### config.mk
export PLATFORM = ihp-sg13g2
export DESIGN_NAME = driver_controller
export DESIGN_NICKNAME = d
export VERILOG_FILES = /design/src/rtl/driver_pkg.sv /design/src/rtl/lat_window_gen.sv /design/src/rtl/driver_controller.sv
export SDC_FILE = /design/constraint.sdc
export NUM_CORES = 1
export LEC_CHECK = 0
export ABC_AREA = 1
export ABC_CLOCK_PERIOD_IN_PS = 1300
export BUFFER_PORTS_ARGS = -buffer_cell sg13g2_buf_2
export CAP_MARGIN = 10
export CORE_ASPECT_RATIO = 1.5
export CORE_MARGIN = 20
export CORE_UTILIZATION = 50
export DETAILED_ROUTE_END_ITERATION = 10
export GPL_TIMING_DRIVEN = 0
export PLACE_DENSITY_LB_ADDON = 0.2
export SYNTH_ARGS = -nofsm -noshare
export SYNTH_HDL_FRONTEND = slang
export SYNTH_SLANG_ARGS = --single-unit
### constraint.sdc
create_clock -name clk_33 -period 1.3 [get_ports clk_33]
set_clock_uncertainty 0.2 [all_clocks]
set_input_delay 0.26 -clock clk_33 [delete_from_list [all_inputs] [get_ports clk_33]]
set_output_delay 0.26 -clock clk_33 [all_outputs]
set_load 0.02 [all_outputs]
### src/rtl/driver_pkg.sv
`default_nettype none
//------------------------------------------------------------------------------
// Module      : driver_pkg
// Description : Shared types and constants for the LED driver controller.
//               It holds the controller state encoding, the LAT command
//               widths (counted in SCLK pulses) and the channel count of one
//               TLC5957-class driver.
// Revision    : 1.0 - initial release
//------------------------------------------------------------------------------
package driver_pkg;

  typedef enum logic [2:0] {
    IDLE      = 3'd0,
    CFG_EN    = 3'd1,
    CFG_WRITE = 3'd2,
    STREAM    = 3'd3,
    BLANK     = 3'd4
  } drv_state_t;

  // LAT high time, in SCLK pulses, for each driver command
  localparam int WRTGS_LAT   = 1;
  localparam int LATGS_LAT   = 3;
  localparam int WRTFC_LAT   = 5;
  localparam int FCWRTEN_LAT = 15;

  // grayscale channels per driver (16 RGB LEDs)
  localparam int CHANNELS = 48;

  function automatic int max_int(input int a, input int b);
    return (a > b) ? a : b;
  endfunction

endpackage
`default_nettype wire

### src/rtl/lat_window_gen.sv
`default_nettype none
//------------------------------------------------------------------------------
// Module      : lat_window_gen
// Description : Asserts LAT for the final i_width strobes of a sequence whose
//               strobes are numbered 0..i_last by i_count.  One instance serves
//               the FCWRTEN, WRTFC, WRTGS and LATGS commands.
// Ports       : i_count  strobe index of the current cycle
//               i_last   index of the final strobe of the sequence
//               i_width  number of trailing strobes with LAT high (0 = none)
//               o_lat    LAT request for this strobe
// Revision    : 1.0 - initial release
//------------------------------------------------------------------------------
module lat_window_gen #(
  parameter int CNT_W = 8
) (
  input  logic [CNT_W-1:0] i_count,
  input  logic [CNT_W-1:0] i_last,
  input  logic [CNT_W-1:0] i_width,
  output logic             o_lat
);

  // One extra bit so count + width cannot wrap around
  logic [CNT_W:0] w_count_plus_width;

  assign w_count_plus_width = {1'b0, i_count} + {1'b0, i_width};

  // count in (last - width, last]  <=>  count <= last && count + width > last
  assign o_lat = (i_count <= i_last) && (w_count_plus_width > {1'b0, i_last});

endmodule
`default_nettype wire

### src/rtl/driver_controller.sv
`default_nettype none
//------------------------------------------------------------------------------
// Module      : driver_controller
// Description : Drives NB_DRIVERS daisy-free TLC5957-class LED drivers.  It
//               paces the upstream framebuffer with driver_ready, forwards the
//               per-cycle data word onto the SIN lines, builds the LAT
//               command windows (FCWRTEN/WRTFC, WRTGS/LATGS), inserts the
//               inter-column blanking interval and rewrites the common
//               configuration register at column boundaries.
// Ports       : clk_33                  system clock
//               nrst                    asynchronous active-low reset
//               data                    one bit per driver, valid 1 cycle
//                                       after driver_ready
//               driver_ready            request one data word next cycle
//               config_data             configuration word, MSB first
//               new_config_available    capture pulse for config_data
//               new_configuration_ready pulse when WRTFC completes
//               drv_sin                 serial data to the drivers
//               drv_sclk_en             forward one SCLK pulse this cycle
//               drv_lat                 LAT line
//               drv_gclk_en             GCLK forwarding enable
// Revision    : 1.0 - initial release
//------------------------------------------------------------------------------
module driver_controller
  import driver_pkg::*;
#(
  parameter int POKER_MODE      = 9,
  parameter int LED_PER_DRIVER  = CHANNELS / 3,
  parameter int NB_DRIVERS      = 30,
  parameter int BLANKING_CYCLES = 72,
  parameter int CONFIG_WIDTH    = 48
) (
  input  logic                    clk_33,
  input  logic                    nrst,
  input  logic [NB_DRIVERS-1:0]   data,
  output logic                    driver_ready,
  input  logic [CONFIG_WIDTH-1:0] config_data,
  input  logic                    new_config_available,
  output logic                    new_configuration_ready,
  output logic [NB_DRIVERS-1:0]   drv_sin,
  output logic                    drv_sclk_en,
  output logic                    drv_lat,
  output logic                    drv_gclk_en
);

  localparam int C_CHANNELS  = 3 * LED_PER_DRIVER;
  localparam int C_REQ_TOTAL = C_CHANNELS * POKER_MODE;
  localparam int CNT_W   = $clog2(max_int(max_int(BLANKING_CYCLES, CONFIG_WIDTH),
                                          max_int(C_CHANNELS, FCWRTEN_LAT + 1)) + 1);
  localparam int CHAN_W  = $clog2(C_CHANNELS);
  localparam int PLANE_W = $clog2(POKER_MODE + 1);
  localparam int REQ_W   = $clog2(C_REQ_TOTAL + 1);

  localparam logic [CNT_W-1:0]   C_FCWRTEN_LAST = CNT_W'(FCWRTEN_LAT - 1);
  localparam logic [CNT_W-1:0]   C_FCWRTEN_END  = CNT_W'(FCWRTEN_LAT);
  localparam logic [CNT_W-1:0]   C_FCWRTEN_W    = CNT_W'(FCWRTEN_LAT);
  localparam logic [CNT_W-1:0]   C_WRTFC_LAST   = CNT_W'(CONFIG_WIDTH - 1);
  localparam logic [CNT_W-1:0]   C_WRTFC_W      = CNT_W'(WRTFC_LAT);
  localparam logic [CNT_W-1:0]   C_CHAN_LAST_W  = CNT_W'(C_CHANNELS - 1);
  localparam logic [CNT_W-1:0]   C_WRTGS_W      = CNT_W'(WRTGS_LAT);
  localparam logic [CNT_W-1:0]   C_LATGS_W      = CNT_W'(LATGS_LAT);
  localparam logic [CNT_W-1:0]   C_BLANK_LAST   = CNT_W'(BLANKING_CYCLES - 1);
  localparam logic [CHAN_W-1:0]  C_CHAN_LAST    = CHAN_W'(C_CHANNELS - 1);
  localparam logic [PLANE_W-1:0] C_PLANE_LAST   = PLANE_W'(POKER_MODE - 1);
  localparam logic [REQ_W-1:0]   C_REQ_TOTAL_V  = REQ_W'(C_REQ_TOTAL);

  drv_state_t r_state;
  drv_state_t w_next_state;

  logic [CNT_W-1:0]        r_cnt;
  logic [REQ_W-1:0]        r_req_cnt;
  logic [CHAN_W-1:0]       r_chan_cnt;
  logic [PLANE_W-1:0]      r_plane_cnt;
  logic                    r_ready_d;
  logic                    r_config_pending;
  logic                    r_configured;
  logic                    r_gclk_seen;
  logic [CONFIG_WIDTH-1:0] r_cfg_reg;
  logic [CONFIG_WIDTH-1:0] r_cfg_shift;

  logic [NB_DRIVERS-1:0]   r_drv_sin;
  logic                    r_drv_sclk_en;
  logic                    r_drv_lat;
  logic                    r_drv_gclk_en;
  logic                    r_new_cfg_ready;

  logic                    w_cfg_en_done;
  logic                    w_cfg_write_done;
  logic                    w_last_chan;
  logic                    w_last_plane;
  logic                    w_column_done;
  logic                    w_blank_done;
  logic                    w_strobe;

  logic [CNT_W-1:0]        w_win_count;
  logic [CNT_W-1:0]        w_win_last;
  logic [CNT_W-1:0]        w_win_width;
  logic                    w_win_lat;

  logic [NB_DRIVERS-1:0]   w_sin;
  logic                    w_sclk_en;
  logic                    w_lat;
  logic                    w_gclk_en;

  // driver_ready delayed by one cycle marks the cycle in which data is valid
  assign w_strobe         = r_ready_d;
  assign w_last_chan      = (r_chan_cnt == C_CHAN_LAST);
  assign w_last_plane     = (r_plane_cnt == C_PLANE_LAST);
  assign w_cfg_en_done    = (r_state == CFG_EN)    && (r_cnt == C_FCWRTEN_END);
  assign w_cfg_write_done = (r_state == CFG_WRITE) && (r_cnt == C_WRTFC_LAST);
  assign w_column_done    = (r_state == STREAM) && w_strobe && w_last_chan && w_last_plane;
  assign w_blank_done     = (r_state == BLANK)  && (r_cnt == C_BLANK_LAST);

  assign driver_ready = (r_state == STREAM) && (r_req_cnt != C_REQ_TOTAL_V);

  //--------------------------------------------------------------------------
  // FSM: state register
  //--------------------------------------------------------------------------
  always_ff @(posedge clk_33 or negedge nrst) begin
    if (!nrst) begin
      r_state <= IDLE;
    end else begin
      r_state <= w_next_state;
    end
  end

  //--------------------------------------------------------------------------
  // FSM: next-state logic
  //--------------------------------------------------------------------------
  always_comb begin
    w_next_state = r_state;
    case (r_state)
      IDLE: begin
        if (r_config_pending) begin
          w_next_state = CFG_EN;
        end else if (r_configured) begin
          w_next_state = STREAM;
        end
      end
      CFG_EN: begin
        if (w_cfg_en_done) w_next_state = CFG_WRITE;
      end
      CFG_WRITE: begin
        if (w_cfg_write_done) w_next_state = STREAM;
      end
      STREAM: begin
        if (w_column_done) w_next_state = BLANK;
      end
      BLANK: begin
        if (w_blank_done) w_next_state = r_config_pending ? CFG_EN : STREAM;
      end
      default: w_next_state = IDLE;
    endcase
  end

  //--------------------------------------------------------------------------
  // LAT window selection: one generator shared by all four commands
  //--------------------------------------------------------------------------
  always_comb begin
    w_win_count = '0;
    w_win_last  = '0;
    w_win_width = '0;
    case (r_state)
      CFG_EN: begin
        w_win_count = r_cnt;
        w_win_last  = C_FCWRTEN_LAST;
        w_win_width = C_FCWRTEN_W;
      end
      CFG_WRITE: begin
        w_win_count = r_cnt;
        w_win_last  = C_WRTFC_LAST;
        w_win_width = C_WRTFC_W;
      end
      STREAM: begin
        w_win_count = CNT_W'(r_chan_cnt);
        w_win_last  = C_CHAN_LAST_W;
        // the last bit plane closes the column with LATGS instead of WRTGS
        w_win_width = w_last_plane ? C_LATGS_W : C_WRTGS_W;
      end
      default: begin
        w_win_count = '0;
      end
    endcase
  end

  lat_window_gen #(
    .CNT_W (CNT_W)
  ) u_lat_window_gen (
    .i_count (w_win_count),
    .i_last  (w_win_last),
    .i_width (w_win_width),
    .o_lat   (w_win_lat)
  );

  //--------------------------------------------------------------------------
  // FSM: output logic (registered below so SIN, SCLK and LAT stay aligned)
  //--------------------------------------------------------------------------
  always_comb begin
    w_sin     = '0;
    w_sclk_en = 1'b0;
    w_lat     = 1'b0;
    w_gclk_en = 1'b0;
    case (r_state)
      CFG_EN: begin
        // the final counter value is the one-cycle gap before WRTFC
        w_sclk_en = (r_cnt < C_FCWRTEN_END);
        w_lat     = w_win_lat;
      end
      CFG_WRITE: begin
        w_sclk_en = 1'b1;
        w_sin     = {NB_DRIVERS{r_cfg_shift[CONFIG_WIDTH-1]}};
        w_lat     = w_win_lat;
      end
      STREAM: begin
        w_sclk_en = w_strobe;
        w_sin     = w_strobe ? data : '0;
        w_lat     = w_strobe & w_win_lat;
        w_gclk_en = r_gclk_seen;
      end
      BLANK: begin
        w_gclk_en = r_gclk_seen;
      end
      default: begin
        w_sclk_en = 1'b0;
      end
    endcase
  end

  always_ff @(posedge clk_33 or negedge nrst) begin
    if (!nrst) begin
      r_drv_sin       <= '0;
      r_drv_sclk_en   <= 1'b0;
      r_drv_lat       <= 1'b0;
      r_drv_gclk_en   <= 1'b0;
      r_new_cfg_ready <= 1'b0;
    end else begin
      r_drv_sin       <= w_sin;
      r_drv_sclk_en   <= w_sclk_en;
      r_drv_lat       <= w_lat;
      r_drv_gclk_en   <= w_gclk_en;
      r_new_cfg_ready <= w_cfg_write_done;
    end
  end

  //--------------------------------------------------------------------------
  // Counters
  //--------------------------------------------------------------------------
  always_ff @(posedge clk_33 or negedge nrst) begin
    if (!nrst) begin
      r_cnt       <= '0;
      r_req_cnt   <= '0;
      r_chan_cnt  <= '0;
      r_plane_cnt <= '0;
      r_ready_d   <= 1'b0;
    end else begin
      r_ready_d <= driver_ready;

      // phase counter restarts on every state change
      if (w_next_state != r_state) begin
        r_cnt <= '0;
      end else if ((r_state == CFG_EN) || (r_state == CFG_WRITE) || (r_state == BLANK)) begin
        r_cnt <= r_cnt + 1'b1;
      end

      if (r_state != STREAM) begin
        r_req_cnt <= '0;
      end else if (driver_ready) begin
        r_req_cnt <= r_req_cnt + 1'b1;
      end

      if (r_state != STREAM) begin
        r_chan_cnt  <= '0;
        r_plane_cnt <= '0;
      end else if (w_strobe) begin
        if (w_last_chan) begin
          r_chan_cnt  <= '0;
          r_plane_cnt <= w_last_plane ? '0 : r_plane_cnt + 1'b1;
        end else begin
          r_chan_cnt  <= r_chan_cnt + 1'b1;
        end
      end
    end
  end

  //--------------------------------------------------------------------------
  // Configuration capture and flags
  //--------------------------------------------------------------------------
  always_ff @(posedge clk_33 or negedge nrst) begin
    if (!nrst) begin
      r_cfg_reg        <= '0;
      r_cfg_shift      <= '0;
      r_config_pending <= 1'b0;
      r_configured     <= 1'b0;
      r_gclk_seen      <= 1'b0;
    end else begin
      // a capture coinciding with the end of WRTFC keeps the request pending
      if (new_config_available) begin
        r_cfg_reg        <= config_data;
        r_config_pending <= 1'b1;
      end else if (w_cfg_write_done) begin
        r_config_pending <= 1'b0;
      end

      // snapshot at the start of WRTFC so a late capture cannot tear the word
      if (w_cfg_en_done) begin
        r_cfg_shift <= r_cfg_reg;
      end else if (r_state == CFG_WRITE) begin
        r_cfg_shift <= {r_cfg_shift[CONFIG_WIDTH-2:0], 1'b0};
      end

      if (w_cfg_write_done) r_configured <= 1'b1;
      if (w_column_done)    r_gclk_seen  <= 1'b1;
    end
  end

  assign drv_sin                 = r_drv_sin;
  assign drv_sclk_en             = r_drv_sclk_en;
  assign drv_lat                 = r_drv_lat;
  assign drv_gclk_en             = r_drv_gclk_en;
  assign new_configuration_ready = r_new_cfg_ready;

endmodule
`default_nettype wire

# Yosys cells after proc, flatten, opt, wreduce, memory -nomap -nowiden
# Cells that the tools add are included.
[classes] n_bitwise=1 add_sub_neg=5 order_cmp=3 n_eq_ne=12 n_reduce_logical=21 mux=32
[ops] op="48-bit two-way mux" count=2
[ops] op="30-bit one-hot mux with 2 select lines" count=1
[ops] op="30-bit two-way mux" count=1
[ops] op="3-bit two-way mux" count=6
[ops] op="6-bit two-way mux" count=3
[ops] op="9-bit two-way mux" count=2
[ops] op="4-bit two-way mux" count=4
[ops] op="3-bit one-hot mux with 5 select lines" count=1
[ops] op="7-bit two-way mux" count=2
[ops] op="7-bit one-hot mux with 2 select lines" count=1
[ops] op="4-bit one-hot mux with 3 select lines" count=1
[ops] op="6-bit one-hot mux with 2 select lines" count=1
[ops] op="2-bit nonzero test" count=6
[ops] op="9-bit by 1-bit adder with 9-bit output, second input constant" count=1
[ops] op="9-bit != test, second input constant" count=1
[ops] op="7-bit by 4-bit adder with 8-bit output" count=1
[ops] op="8-bit by 6-bit > comparator with 1-bit output" count=1
[ops] op="1-bit logical AND" count=8
[ops] op="7-bit by 1-bit adder with 7-bit output, second input constant" count=1
[ops] op="7-bit by 4-bit equality test with 1-bit output, second input constant" count=1
[ops] op="7-bit by 6-bit equality test with 1-bit output, second input constant" count=1
[ops] op="7-bit equality test, second input constant" count=1
[ops] op="7-bit by 6-bit less-or-equal comparator with 1-bit output" count=1
[ops] op="7-bit by 4-bit less-than comparator with 1-bit output, second input constant" count=1
[ops] op="18 further kinds" count=25
[totals] inputBits=81 reg_bits=163 out_inout_bits=35 word_cells=90

# Logic depth before layout (Yosys ltp)
# Gate-level depths: netlist of the first run.
[depth] word_depth=8 ltp_mapped=12 mapped_depth_nobuf=12

# Hierarchy
# Synthesis of the first run repeated with hierarchy kept, for this count alone.
[hier_totals] hier_cells=739 area_unflattened_um2=13284.8
[by_module_without_submodules] module="driver_controller" n_inst=1 cells_per_inst=651 area_each_um2=12508.5 seq_area_each_um2=7985.2
[by_module_without_submodules] module="lat_window_gen" n_inst=1 cells_per_inst=88 area_each_um2=776.3 seq_area_each_um2=0.0

# Least setup slack after synthesis of the first run
# No wires, ideal clock.
[synth_path] path_kind="reg-to-reg" from="register r_state[1]" to="register r_cnt[6]" stages_incl_launch_ff=11 period_less_slack_ns=1.318 t_required_ns=0.968 slack_ns=-0.018 setup_ns=0.132 n_path_buf=0 t_arrival_ns=0.986 cell_sequence="dfrbpq_1 inv_4 nor2_2 nand2_2 nand2_2 nor2_2 inv_1 nand3_1 nor2_1 xnor2_1 nor3_1"
[synth_via] elab_chain_cells=8 elab_cells_between_ends=23 classes_between="eq/ne: 5; mux: 8; reduce/logical: 10"
[synth_rtl] item="start, declared" line_no="driver_controller.sv:67" text="drv_state_t r_state;"
[synth_rtl] item="start signal, assigned" line_no="driver_controller.sv:123" text="r_state <= w_next_state;"
[synth_rtl] item="3-bit by 2-bit equality test with 1-bit output" line_no="driver_controller.sv:111, driver_controller.sv:132"
[synth_rtl] item="1-bit logical AND (3 in series)" line_no="driver_controller.sv:111" text="assign w_column_done = (r_state == STREAM) && w_strobe && w_last_chan && w_last_plane;"
[synth_rtl] item="3-bit two-way mux" line_no="driver_controller.sv:147" text="if (w_column_done) w_next_state = BLANK;"
[synth_rtl] item="3-bit one-hot mux with 5 select lines" line_no="driver_controller.sv:132" text="case (r_state)"
[synth_rtl] item="3-bit != test" line_no="driver_controller.sv:259" text="if (w_next_state != r_state) begin"
[synth_rtl] item="7-bit two-way mux or 2-bit nonzero test (tied branches)"
[synth_rtl] item="end signal, assigned" line_no="driver_controller.sv:262" text="r_cnt <= r_cnt + 1'b1;"
[synth_rtl] item="end, declared" line_no="driver_controller.sv:70" text="logic [CNT_W-1:0] r_cnt;"
# Several ways; a longest one is shown, not always the timed one.
# A chain may end at the register's enable or synchronous reset.

# Worst setup path in the final report of the first run
[layout_path] from="register r_state[0]" to="output driver_ready"
[layout_via] elab_chain_cells=2
[layout_rtl] item="3-bit by 2-bit equality test with 1-bit output" line_no="driver_controller.sv:114" text="assign driver_ready = (r_state == STREAM) && (r_req_cnt != C_REQ_TOTAL_V);"
[layout_rtl] item="1-bit logical AND" line_no="driver_controller.sv:114"
[layout_rtl] item="end, declared" line_no="driver_controller.sv:36" text="output logic driver_ready,"
# Every way passes these cells.

==> results of run 1 <==
==> final timing paths <==
check	startpoint	end	cells past startpoint
worst min-delay path	new_config_available	r_cfg_reg[1]$_DFFE_PN0P_	2
worst max-delay path	r_state[0]$_DFF_PN0_	driver_ready	6
min in group asynchronous	nrst	drv_sin[29]$_DFF_PN0_	3
max in group asynchronous	nrst	drv_sin[26]$_DFF_PN0_	5
worst max register to register	r_state[0]$_DFF_PN0_	r_cfg_shift[1]$_DFFE_PN0P_	14
worst min register to register	r_gclk_seen$_DFFE_PN0P_	drv_gclk_en$_DFF_PN0_	2
==> what timing repair did <==
action	in CTS	in global routing
setup buffers	45	37
pin swaps	15	37
hold buffers	78	0
endpoints found under the hold margin	78	0
resized for setup	125	103
endpoints found under the setup margin	96	97
==> layout make-up <==
class | instances | area, µm²
Sequential cell | 163 | 8009
Fill cell | 814 | 5429
Timing Repair Buffer | 322 | 4240
Multi-Input combinational cell | 351 | 3827
Clock buffer | 50 | 1511
Inverter | 121 | 714.9
Buffer | 28 | 566.1
Clock inverter | 3 | 16.33
==> per-layer routing <==
metal | routed length [µm] | share of wire, % | up-vias
Metal5 | 10 | 0.030 | -
Metal2 | 19100 | 57 | 3153
Metal4 | 2616 | 7.9 | 4
Metal1 | - | - | 3073
Metal3 | 11540 | 35 | 321
==> cells by family (layout without fill, tap and decap cells) <==
logic type      Yosys count  after routing
simple gates            146            146
compound gates          152            152
buf+inv                 151            524
xor+xnor                  7              7
mux                      46             46
flops                   163            163
==> metrics by stage <==
stage,setup slack [ns],power (mW)
detailed placement,-0.5548,9.875
global route,-0.3769,16.93
floorplan,0.002881,9.253
global placement,-1.319,9.763
finish,-0.2663,16.48
CTS,-0.2876,15.74
==> critical path: cells and delay by family, from the launching register on <==
family | cells | cell delay [ns]
simple gates | 3 | 0.26
buf+inv | 3 | 0.25
flops | 1 | 0.21
==> where the power goes <==
group	switching, mW	internal [mW]
sequential	0.345	7.90
combinational	1.42	1.35
clock	1.80	3.66
==> cells in the mapped netlist <==
| cell type | count | area (µm²) |
|---|---|---|
| nor2b_1 | 4 | 36.29 |
| nand2_1 | 50 | 362.9 |
| nor3_2 | 1 | 16.33 |
| xnor2_1 | 5 | 72.58 |
| nor2_1 | 31 | 225.0 |
| xor2_1 | 2 | 29.03 |
| nor4_1 | 1 | 10.89 |
| nor2_2 | 4 | 43.55 |
| a22oi_1 | 50 | 542.4 |
| a21o_1 | 2 | 25.40 |
| mux2_1 | 46 | 834.6 |
| buf_2 | 7 | 63.50 |
| a21oi_1 | 9 | 81.65 |
| nand2_2 | 10 | 108.9 |
| inv_2 | 2 | 14.52 |
| nor3_1 | 24 | 217.7 |
| dfrbpq_1 | 163 | 7985 |
| o21ai_1 | 91 | 825.6 |
| nand3_1 | 16 | 145.2 |
| nand2b_1 | 1 | 9.072 |
| inv_4 | 1 | 10.89 |
| inv_1 | 118 | 642.3 |
| buf_4 | 1 | 14.52 |
| buf_1 | 22 | 159.7 |
| and2_1 | 1 | 9.072 |
| nand4_1 | 3 | 32.66 |
==> results.sh, run 1 <==
export IMPL_ys_seq_elements=163
export IMPL_maxSlewViolCount=0
export IMPL_syn_inst=665
export IMPL_slowest_delay_ns=0.21
export IMPL_placed_cell_area_um2=13990
export IMPL_synth_comb_area_leader="compound AO/OA/AOI/OAI gates"
export IMPL_period_minus_slack_ns=1.566
export IMPL_drc=0
export IMPL_r2r_slack_ns=-0.26
export IMPL_slew_headroom_pct=88.25
export IMPL_min_period_over_period_pct=120.5
export IMPL_ys_warn_count=1
export IMPL_rsz0062_at_grt="yes"
export IMPL_hp_class="in -> reg"
export IMPL_cp_start_kind="register"
export IMPL_rows=50
export IMPL_top_usage_layer="Metal2"
export IMPL_ys_seq_area_share_pct=63.78
export IMPL_drtIter0Drc=531
export IMPL_die_height_um=233.8
export IMPL_clock_latency_ns=0.38
export IMPL_die_w_um=169.2
export IMPL_grt_pass1_vias=6272
export IMPL_wl_per_cell_um=32.05
export IMPL_final_common_cell="dfrbpq_1"
export IMPL_critPathArrivalTime_ns=1.11
export IMPL_cts_made_buffers=49
export IMPL_clockRootBuffer="buf_8"
export IMPL_dp_cells=839
export IMPL_violations="max-fanout violations, negative setup slack"
export IMPL_final_cell_mix="dfrbpq_1 (150), buf_2 (131), inv_1 (111)"
export IMPL_metal3_usage_pct=12.84
export IMPL_drv_fanout=1
export IMPL_hpwlAfterDp_um=18900
export IMPL_final_cells=1038
export IMPL_crit_path_max_fanout=3
export IMPL_layout_drive_gt1_share_pct=30.54
export IMPL_synth_simple_area_share_pct=9.725
export IMPL_syn_avg_cell_area_um2=18.83
export IMPL_setup_tns_ns=-12.17
export IMPL_pwr_density_cell_nw_per_um2=872.6
export IMPL_synth_cell_area_um2=12520
export IMPL_vias_per_cell=6.311
export IMPL_synth_nets=746
export IMPL_vias=6551
export IMPL_wl_um=33270
export IMPL_cts_buffer_depth=3
export IMPL_finalNetCount=1117
export IMPL_maxCapViolCount=0
export IMPL_ant_nets=0
export IMPL_nWellTaps=0
export IMPL_first_pass_iters=4
export IMPL_grt_overflow=0
export IMPL_clkTransAtPathRegs_ns=0.04
export IMPL_cts_tree="done"
export IMPL_grt_pass1_wl_um=44990
export IMPL_io_pins=116
export IMPL_area_growth_pct=50.82
export IMPL_io_buffers=114
export IMPL_place_congestion=0.5108
export IMPL_cp_required_ns=0.84
export IMPL_synth_compound_gate_area_share_pct=11.78
export IMPL_synth_xor_area_share_pct=0.8116
export IMPL_hold_slack_ns=0.03341
export IMPL_fmax_mhz=638.4
export IMPL_grt_antenna_before_repair=0
export IMPL_p_leak_nw=566.0
export IMPL_fin_util_pct=77.67
export IMPL_core_area_um2=24310
export IMPL_synth_area_mux_share_pct=6.667
export IMPL_grtUsagemetal4_pct=0.3098
export IMPL_use_metal2_pct=29.31
export IMPL_path_class="reg -> out"
export IMPL_slowest_stage="dfrbpq_2"
export IMPL_hold_viol=0
export IMPL_synth_cell_types=26
export IMPL_n_antenna_cell=0
export IMPL_crit_path_end_kind="primary output"
export IMPL_status="finished, violations left"
export IMPL_setup_viol=86
export IMPL_start_util_pct=51.50
export IMPL_setup_slack_ns=-0.2663
export IMPL_clkSinkCount=163
export IMPL_grt_usage_pct=10.11
export IMPL_final_area_um2=18880
export IMPL_vdd_drop_max_uv=16100
export IMPL_worstMarginPinSlew_ns=0.2947
export IMPL_dieArea_um2=39560
export IMPL_grt_start_max_net_pins=17
export IMPL_cts_htree_levels=5
export IMPL_cp_cell_sequence="nand2_2 -> nor2_2 -> inv_2 -> buf_8 -> nor2_2 -> buf_8"
(Power assumes the default switching activity.)
==> run 2, diff against run 1 <==
- SYNTH_HIERARCHICAL: not set -> 1
==> run 2 against run 1 <==
The flow still finishes with violations (max-fanout violations, negative setup slack). Setup slack lost 0.62 ns. Clock-buffer cell count is the same. Global-route usage shrank 0.82 points. Worst hold slack gained 0.017 ns. Critical path type is now reg -> reg. Critical endpoint is now drv_lat$_DFF_PN0_. Largest cell class unchanged.
==> results.sh, run 2 <==
export IMPL_grt_start_max_net_pins=17
export IMPL_rows=52
export IMPL_die_w_um=173.1
export IMPL_min_period_over_period_pct=168.2
export IMPL_use_metal2_pct=25.51
export IMPL_rsz0062_at_grt="yes"
export IMPL_syn_inst=739
export IMPL_wl_per_cell_um=26.00
export IMPL_r2r_end="drv_lat$_DFF_PN0_"
export IMPL_finalNetCount=1177
export IMPL_fill_cells=1022
export IMPL_fmax_mhz=457.4
export IMPL_path_class="reg -> reg"
export IMPL_ys_top_cells_by_count="dfrbpq_1 (163), inv_1 (134), o21ai_1 (101), nand2_1 (64), a22oi_1 (54)"
export IMPL_drc=0
export IMPL_grt_antenna_before_repair=0
export IMPL_critPathArrivalTime_ns=2.22
export IMPL_vdd_drop_max_uv=18610
export IMPL_r2r_cells=22
export IMPL_metal3_usage_pct=13.20
export IMPL_core_area_um2=26040
export IMPL_grt_overflow=0
export IMPL_clockRootBuffer="buf_8"
export IMPL_vias=6401
export IMPL_cp_start_kind="register"
export IMPL_cts_htree_levels=5
export IMPL_status="finished, violations left"
export IMPL_vias_per_cell=5.830
export IMPL_dieArea_um2=41480
export IMPL_crit_path_end_kind="register"
export IMPL_grt_usage_pct=9.297
export IMPL_ys_warn_count=4
export IMPL_multi_input_area_um2=4336
export IMPL_first_pass_iters=4
export IMPL_drv_fanout=1
export IMPL_crit_path_max_fanout=5
export IMPL_io_buffers=114
export IMPL_final_cells=1098
export IMPL_cp_required_ns=1.33
export IMPL_seq_area_um2=7996
export IMPL_violations="max-fanout violations, negative setup slack"
export IMPL_drtIter0Drc=400
export IMPL_maxCapViolCount=0
export IMPL_place_ws_ns=-1.247
export IMPL_die_height_um=239.7
export IMPL_syn_avg_cell_area_um2=17.98
export IMPL_total_power_mw=16.65
export IMPL_synth_top_flop_cell="dfrbpq_1"
export IMPL_r2r_start="r_state[1]$_DFF_PN0_"
export IMPL_setup_slack_ns=-0.8861
export IMPL_clkTransAtPathRegs_ns=0.03
export IMPL_place_congestion=0.6018
export IMPL_final_common_cell="dfrbpq_1"
export IMPL_hold_path_startpoint="new_config_available"
export IMPL_synth_top_cell_area_share_pct=60.11
export IMPL_area_growth_pct=42.06
export IMPL_hpwlAfterDp_um=18850
export IMPL_cts_made_buffers=49
export IMPL_n_antenna_cell=0
export IMPL_io_pins=116
export IMPL_r2r_slack_ns=-0.89
export IMPL_ys_seq_area_share_pct=60.11
export IMPL_slew_headroom_pct=87.09
export IMPL_pwr_density_cell_nw_per_um2=881.9
export IMPL_ys_seq_elements=163
export IMPL_whs_endpoint="r_cfg_reg[3]$_DFFE_PN0P_"
export IMPL_whs_path_depth=2
export IMPL_yosys_area_top_type="dfrbpq_1"
export IMPL_synth_cell_area_um2=13290
export IMPL_clock_latency_ns=0.38
export IMPL_cts_buffer_depth=3
export IMPL_nWellTaps=0
export IMPL_ant_nets=0
export IMPL_layout_drive_gt1_share_pct=27.05
export IMPL_wl_um=28550
export IMPL_worstMarginPinSlew_ns=0.3237
export IMPL_grt_pass1_wl_um=44890
export IMPL_cts_tree="done"
export IMPL_grtUsagemetal4_pct=0
export IMPL_clkSinkCount=163
export IMPL_synth_area_top_cells="dfrbpq_1 (60%), o21ai_1 (6.9%), mux2_1 (6.3%), inv_1 (5.5%), a22oi_1 (4.4%)"
export IMPL_start_util_pct=51.02
export IMPL_dp_cells=925
export IMPL_synth_cell_types=30
export IMPL_final_cell_mix="dfrbpq_1 (157), inv_1 (132), buf_2 (130)"
export IMPL_setup_viol=88
export IMPL_maxSlewViolCount=0
export IMPL_hold_slack_ns=0.05075
export IMPL_p_leak_nw=644.7
export IMPL_grt_pass1_vias=6556
export IMPL_setup_tns_ns=-24.97
export IMPL_hp_class="in -> reg"
export IMPL_period_minus_slack_ns=2.186
export IMPL_yosysMostFrequentCell="dfrbpq_1"
export IMPL_hold_viol=0
export IMPL_top_usage_layer="Metal2"
-- run 2: logic make-up (layout without fill, tap and decap cells) --
kind of cell	Yosys count	in the layout	synth area share, %
simple gates	178	178	11.83
compound gates	170	170	12.45
buf+inv	170	517	8.072
flops	163	163	60.11
mux	46	46	6.283
xor+xnor	11	11	1.202
other cells	1	13	0.05463
-- run 2: layer usage --
metal / vias to the layer above / routed length, µm
Metal1: 3277 / -
Metal2: 2941 / 15830
Metal3: 181 / 11560
Metal4: 2 / 1160
Metal5: - / 6
-- run 2: stage by stage --
stage          util [%]  area, µm²
2_1_floorplan         -      13420
3_3_place_gp      55.50      14450
3_5_place_dp      57.18      14890
4_1_cts           71.61      18650
5_1_grt           72.48      18880
6_report          72.48      18880
-- run 2: critical path, stage by stage, from the launching register on --
cell,delay (ns)
dfrbpq_2,0.21
inv_4,0.04
nor2_2,0.11
nand2_2,0.10
inv_4,0.04
nor2_2,0.06
buf_16,0.08
o21ai_1,0.17
nor2_2,0.10
o21ai_1,0.16
buf_1,0.12
xnor2_1,0.07
a21oi_1,0.09
nand2_1,0.09
nand2_2,0.05
nand2_2,0.05
nand2_2,0.04
nor2_2,0.03
nor2b_2,0.05
nand2_2,0.05
a21oi_2,0.07
inv_2,0.04
a21oi_2,0.05
-- run 2: worst max-delay path by stage --
stage	end	startpoint	slack, ns
after floorplan	drv_lat$_DFF_PN0_	r_state[1]$_DFF_PN0_	-0.74
after global placement	drv_sin[5]$_DFF_PN0_	nrst	-1.31
after detailed placement	drv_lat$_DFF_PN0_	r_state[1]$_DFF_PN0_	-1.25
after CTS	drv_lat$_DFF_PN0_	r_state[1]$_DFF_PN0_	-0.81
after global routing	drv_lat$_DFF_PN0_	r_state[1]$_DFF_PN0_	-1.03
final	drv_lat$_DFF_PN0_	r_state[1]$_DFF_PN0_	-0.89
-- run 2: report_power, final --
group          total (mW)  internal [mW]  switching, mW
combinational        3.12           1.51           1.62
clock                5.31           3.66           1.64
sequential           8.22           7.93          0.289
total                16.6           13.1           3.55
-- run 2: timing repair --
| action | 4_1_cts | 5_1_grt |
|---|---|---|
| resized for setup | 97 | 41 |
| hold buffers | 78 | 0 |
| setup endpoints to repair | 102 | 105 |
| hold endpoints to repair | 78 | 0 |
| pin swaps | 22 | 18 |
| setup buffers | 37 | 11 |
-- run 2: final cells by class --
| class | instances | area share, % |
|---|---|---|
| Buffer | 31 | 2.576 |
| Tie cell | 13 | 0.4999 |
| Clock inverter | 3 | 0.08651 |
| Timing Repair Buffer | 296 | 19.35 |
| Sequential cell | 163 | 42.36 |
| Inverter | 137 | 4.143 |
| Multi-Input combinational cell | 405 | 22.97 |
| Clock buffer | 50 | 8.007 |
==> run 3, diff against run 2 <==
- ABC_AREA: 1 -> not set
==> run 3 against run 2 <==
The flow still finishes with violations (max-fanout violations, negative setup slack). Sequential power up 0.7%. Largest cell class unchanged. Global-route usage rose by 0.51 points. Via count increased by 4.7%. Highest routed layer is now Metal4. Combinational power up 5%.
==> results.sh, run 3 <==
export IMPL_die_w_um=173.6
export IMPL_ys_seq_area_share_pct=59.68
export IMPL_clkSinkCount=163
export IMPL_cp_start_kind="register"
export IMPL_nWellTaps=0
export IMPL_io_buffers=114
export IMPL_syn_inst=685
export IMPL_path_class="reg -> reg"
export IMPL_fill_cells=959
export IMPL_rsz0062_at_grt="yes"
export IMPL_pwr_share_comb_pct=19.4
export IMPL_fmax_mhz=437.4
export IMPL_min_period_over_period_pct=175.9
export IMPL_die_height_um=240.4
export IMPL_drtIter0Drc=419
export IMPL_critPathArrivalTime_ns=2.33
export IMPL_yosysMostFrequentCell="dfrbpq_1"
export IMPL_hold_slack_ns=0.08534
export IMPL_violations="max-fanout violations, negative setup slack"
export IMPL_grt_antenna_before_repair=0
export IMPL_crit_path_max_fanout=5
export IMPL_synth_top_cell_area_share_pct=59.68
export IMPL_core_area_um2=26130
export IMPL_wl_um=30860
export IMPL_rows=52
export IMPL_p_sw_mw=3.561
export IMPL_grt_pass1_wl_um=47350
export IMPL_period_minus_slack_ns=2.286
export IMPL_n_antenna_cell=0
export IMPL_pwr_density_cell_nw_per_um2=857.4
export IMPL_grt_start_max_net_pins=17
export IMPL_p_leak_nw=619.5
export IMPL_fin_util_pct=75.64
export IMPL_setup_viol=104
export IMPL_area_growth_pct=47.73
export IMPL_metal4_length_um=2604
export IMPL_synth_cell_types=36
export IMPL_synth_top_flop_cell="dfrbpq_1"
export IMPL_metal3_length_um=10860
export IMPL_cts_tree="done"
export IMPL_clockRootBuffer="buf_8"
export IMPL_maxCapViolCount=0
export IMPL_power_internal_mw=13.39
export IMPL_grt_pass1_vias=6776
export IMPL_seq_area_um2=8005
export IMPL_start_util_pct=51.20
export IMPL_slew_headroom_pct=89.83
export IMPL_drc=0
export IMPL_syn_avg_cell_area_um2=19.53
export IMPL_crit_family="buffers and inverters"
export IMPL_status="finished, violations left"
export IMPL_place_congestion=0.5589
export IMPL_final_common_cell="dfrbpq_1"
export IMPL_ys_warn_count=4
export IMPL_total_power_mw=16.95
export IMPL_cts_made_buffers=49
export IMPL_synth_area_top_cells="dfrbpq_1 (60%), mux2_1 (6.9%), nand2_1 (6.6%), a22oi_1 (4.3%), a21o_1 (3.2%)"
export IMPL_vias=6704
export IMPL_cts_htree_levels=5
export IMPL_ys_seq_elements=163
export IMPL_p_seq_share_pct=48.9
export IMPL_slowest_delay_ns=0.19
export IMPL_ys_top_cells_by_count="dfrbpq_1 (163), nand2_1 (121), a22oi_1 (53), mux2_1 (51), nor2_1 (43)"
export IMPL_yosys_area_top_type="dfrbpq_1"
export IMPL_first_pass_iters=5
export IMPL_hp_class="reg -> reg"
export IMPL_swShare_pct=21.01
export IMPL_cp_required_ns=1.35
export IMPL_clock_latency_ns=0.37
export IMPL_layout_drive_gt1_share_pct=28.08
export IMPL_final_cell_mix="dfrbpq_1 (152), buf_2 (144), buf_1 (103)"
export IMPL_clkTransAtPathRegs_ns=0.03
export IMPL_grt_overflow=0
export IMPL_drv_fanout=1
export IMPL_finalNetCount=1172
export IMPL_io_pins=116
export IMPL_worstMarginPinSlew_ns=0.2550
export IMPL_power_frac_clock_pct=31.7
export IMPL_wl_per_cell_um=28.13
export IMPL_crit_path_end_kind="register"
export IMPL_multi_input_area_um2=4957
export IMPL_ant_nets=0
export IMPL_hpwlAfterDp_um=19420
export IMPL_vias_per_cell=6.111
export IMPL_cp_num_buf_inv=9
export IMPL_slowest_stage="dfrbpq_2"
export IMPL_cts_buffer_depth=3
export IMPL_wl_metal2_um=17400
export IMPL_maxSlewViolCount=0
export IMPL_grt_usage_pct=9.807
export IMPL_cp_cell_sequence="buf_8 -> buf_16 -> nor2_2 -> nand2_2 -> nand2b_1 -> buf_8 -> buf_16 -> a22oi_1 -> inv_2 -> buf_1 -> and3_1 -> a221oi_1 -> buf_1 -> buf_1 -> o21ai_1 -> nand2b_1 -> xnor2_1 -> a22oi_1 -> o21ai_1 -> a21o_1 -> o21ai_1 -> inv_1"
export IMPL_hold_viol=0
export IMPL_synth_cell_area_um2=13380
export IMPL_vdd_drop_max_uv=21030
export IMPL_dieArea_um2=41720
export IMPL_setup_tns_ns=-33.70
export IMPL_setup_slack_ns=-0.9862
==> run 3: cell types whose count changed after synthesis, sizes merged, moves of 10 or more <==
cell / change
inv: -114
buf: +10
nor3: -16
nand2: +37
a21o: +31
o21ai: -84
and2: +15
xnor2: +11
==> run 3: worst paths after layout <==
kind,start,to,slack [ns],cells past startpoint
worst max-delay path,r_state[0]$_DFF_PN0_,drv_lat$_DFF_PN0_,-0.99,22
worst min-delay path,r_cfg_shift[15]$_DFFE_PN0P_,r_cfg_shift[15]$_DFFE_PN0P_,0.09,2
worst max register to register,r_state[0]$_DFF_PN0_,drv_lat$_DFF_PN0_,-0.99,22
worst min register to register,r_cfg_shift[15]$_DFFE_PN0P_,r_cfg_shift[15]$_DFFE_PN0P_,0.09,2
max in group asynchronous,nrst,drv_sin[23]$_DFF_PN0_,0.10,5
min in group asynchronous,nrst,r_cfg_shift[6]$_DFFE_PN0P_,0.20,3
==> run 3: worst register-to-register path, stage by stage (launching register included) <==
cell      delay (ns)
dfrbpq_2        0.19
buf_8           0.08
buf_16          0.07
nor2_2          0.09
nand2_2         0.07
nand2b_1        0.06
buf_8           0.08
buf_16          0.06
a22oi_1         0.07
inv_2           0.06
buf_1           0.07
and3_1          0.13
a221oi_1        0.06
buf_1           0.10
buf_1           0.06
o21ai_1         0.10
nand2b_1        0.12
xnor2_1         0.13
a22oi_1         0.10
o21ai_1         0.07
a21o_1          0.11
o21ai_1         0.04
inv_1           0.04
==> run 3: area by class of cell <==
| cell class | instances | share of cell area, % |
|---|---|---|
| Clock buffer | 54 | 7.793 |
| Timing Repair Buffer | 343 | 21.82 |
| Multi-Input combinational cell | 455 | 25.08 |
| Tie cell | 22 | 0.8077 |
| Inverter | 23 | 0.6517 |
| Sequential cell | 163 | 40.50 |
| Buffer | 34 | 3.277 |
| Clock inverter | 3 | 0.08261 |
==> run 3: logic make-up after synthesis <==
kind of cell              Yosys count  synth area share, %
xor gates and xnor gates           30                3.255
muxes                              52                7.065
AOI/OAI and AO/OA                 129                10.66
other                               1              0.05425
DFF                               163                59.68
buffers and inverters              66                4.326
and+or+nand+nor                   244                14.96
==> run 3: repair_timing <==
item,in CTS,in global routing
hold buffers,78,0
gates cloned,0,0
setup buffers,68,19
endpoints found under the hold margin,78,0
pin swaps,36,19
gates resized for setup,163,39
endpoints found under the setup margin,127,122
==> run 3: power groups by stage <==
stage / Combinational, mW / Clock [mW] / Sequential (mW)
after floorplan: 1.51 / 0 / 8.21
after global placement: 1.95 / 0 / 8.29
after detailed placement: 2.12 / 0 / 8.29
after CTS: 2.97 / 5.41 / 8.26
after global routing: 3.56 / 5.63 / 8.34
final: 3.29 / 5.38 / 8.28
==> run 3: stage by stage <==
stage / setup slack (ns) / instance area, µm² / instances
3_3_place_gp: -1.323 / 14600 / 820
5_1_grt: -1.139 / 19770 / 1097
3_5_place_dp: -1.397 / 15070 / 886
6_report: -0.9862 / 19770 / 1097
4_1_cts: -0.9579 / 19440 / 1084
2_1_floorplan: -0.7877 / 13560 / 706
==> run 3: per-layer routing <==
metal   part of all wire (%)  global-route usage, %  up-vias
Metal1                     -                      -     3299
Metal2                    56                  28.28     3046
Metal3                    35                  12.21      359
Metal4                   8.4                 0.8919        0
Metal5                     0                      0        -
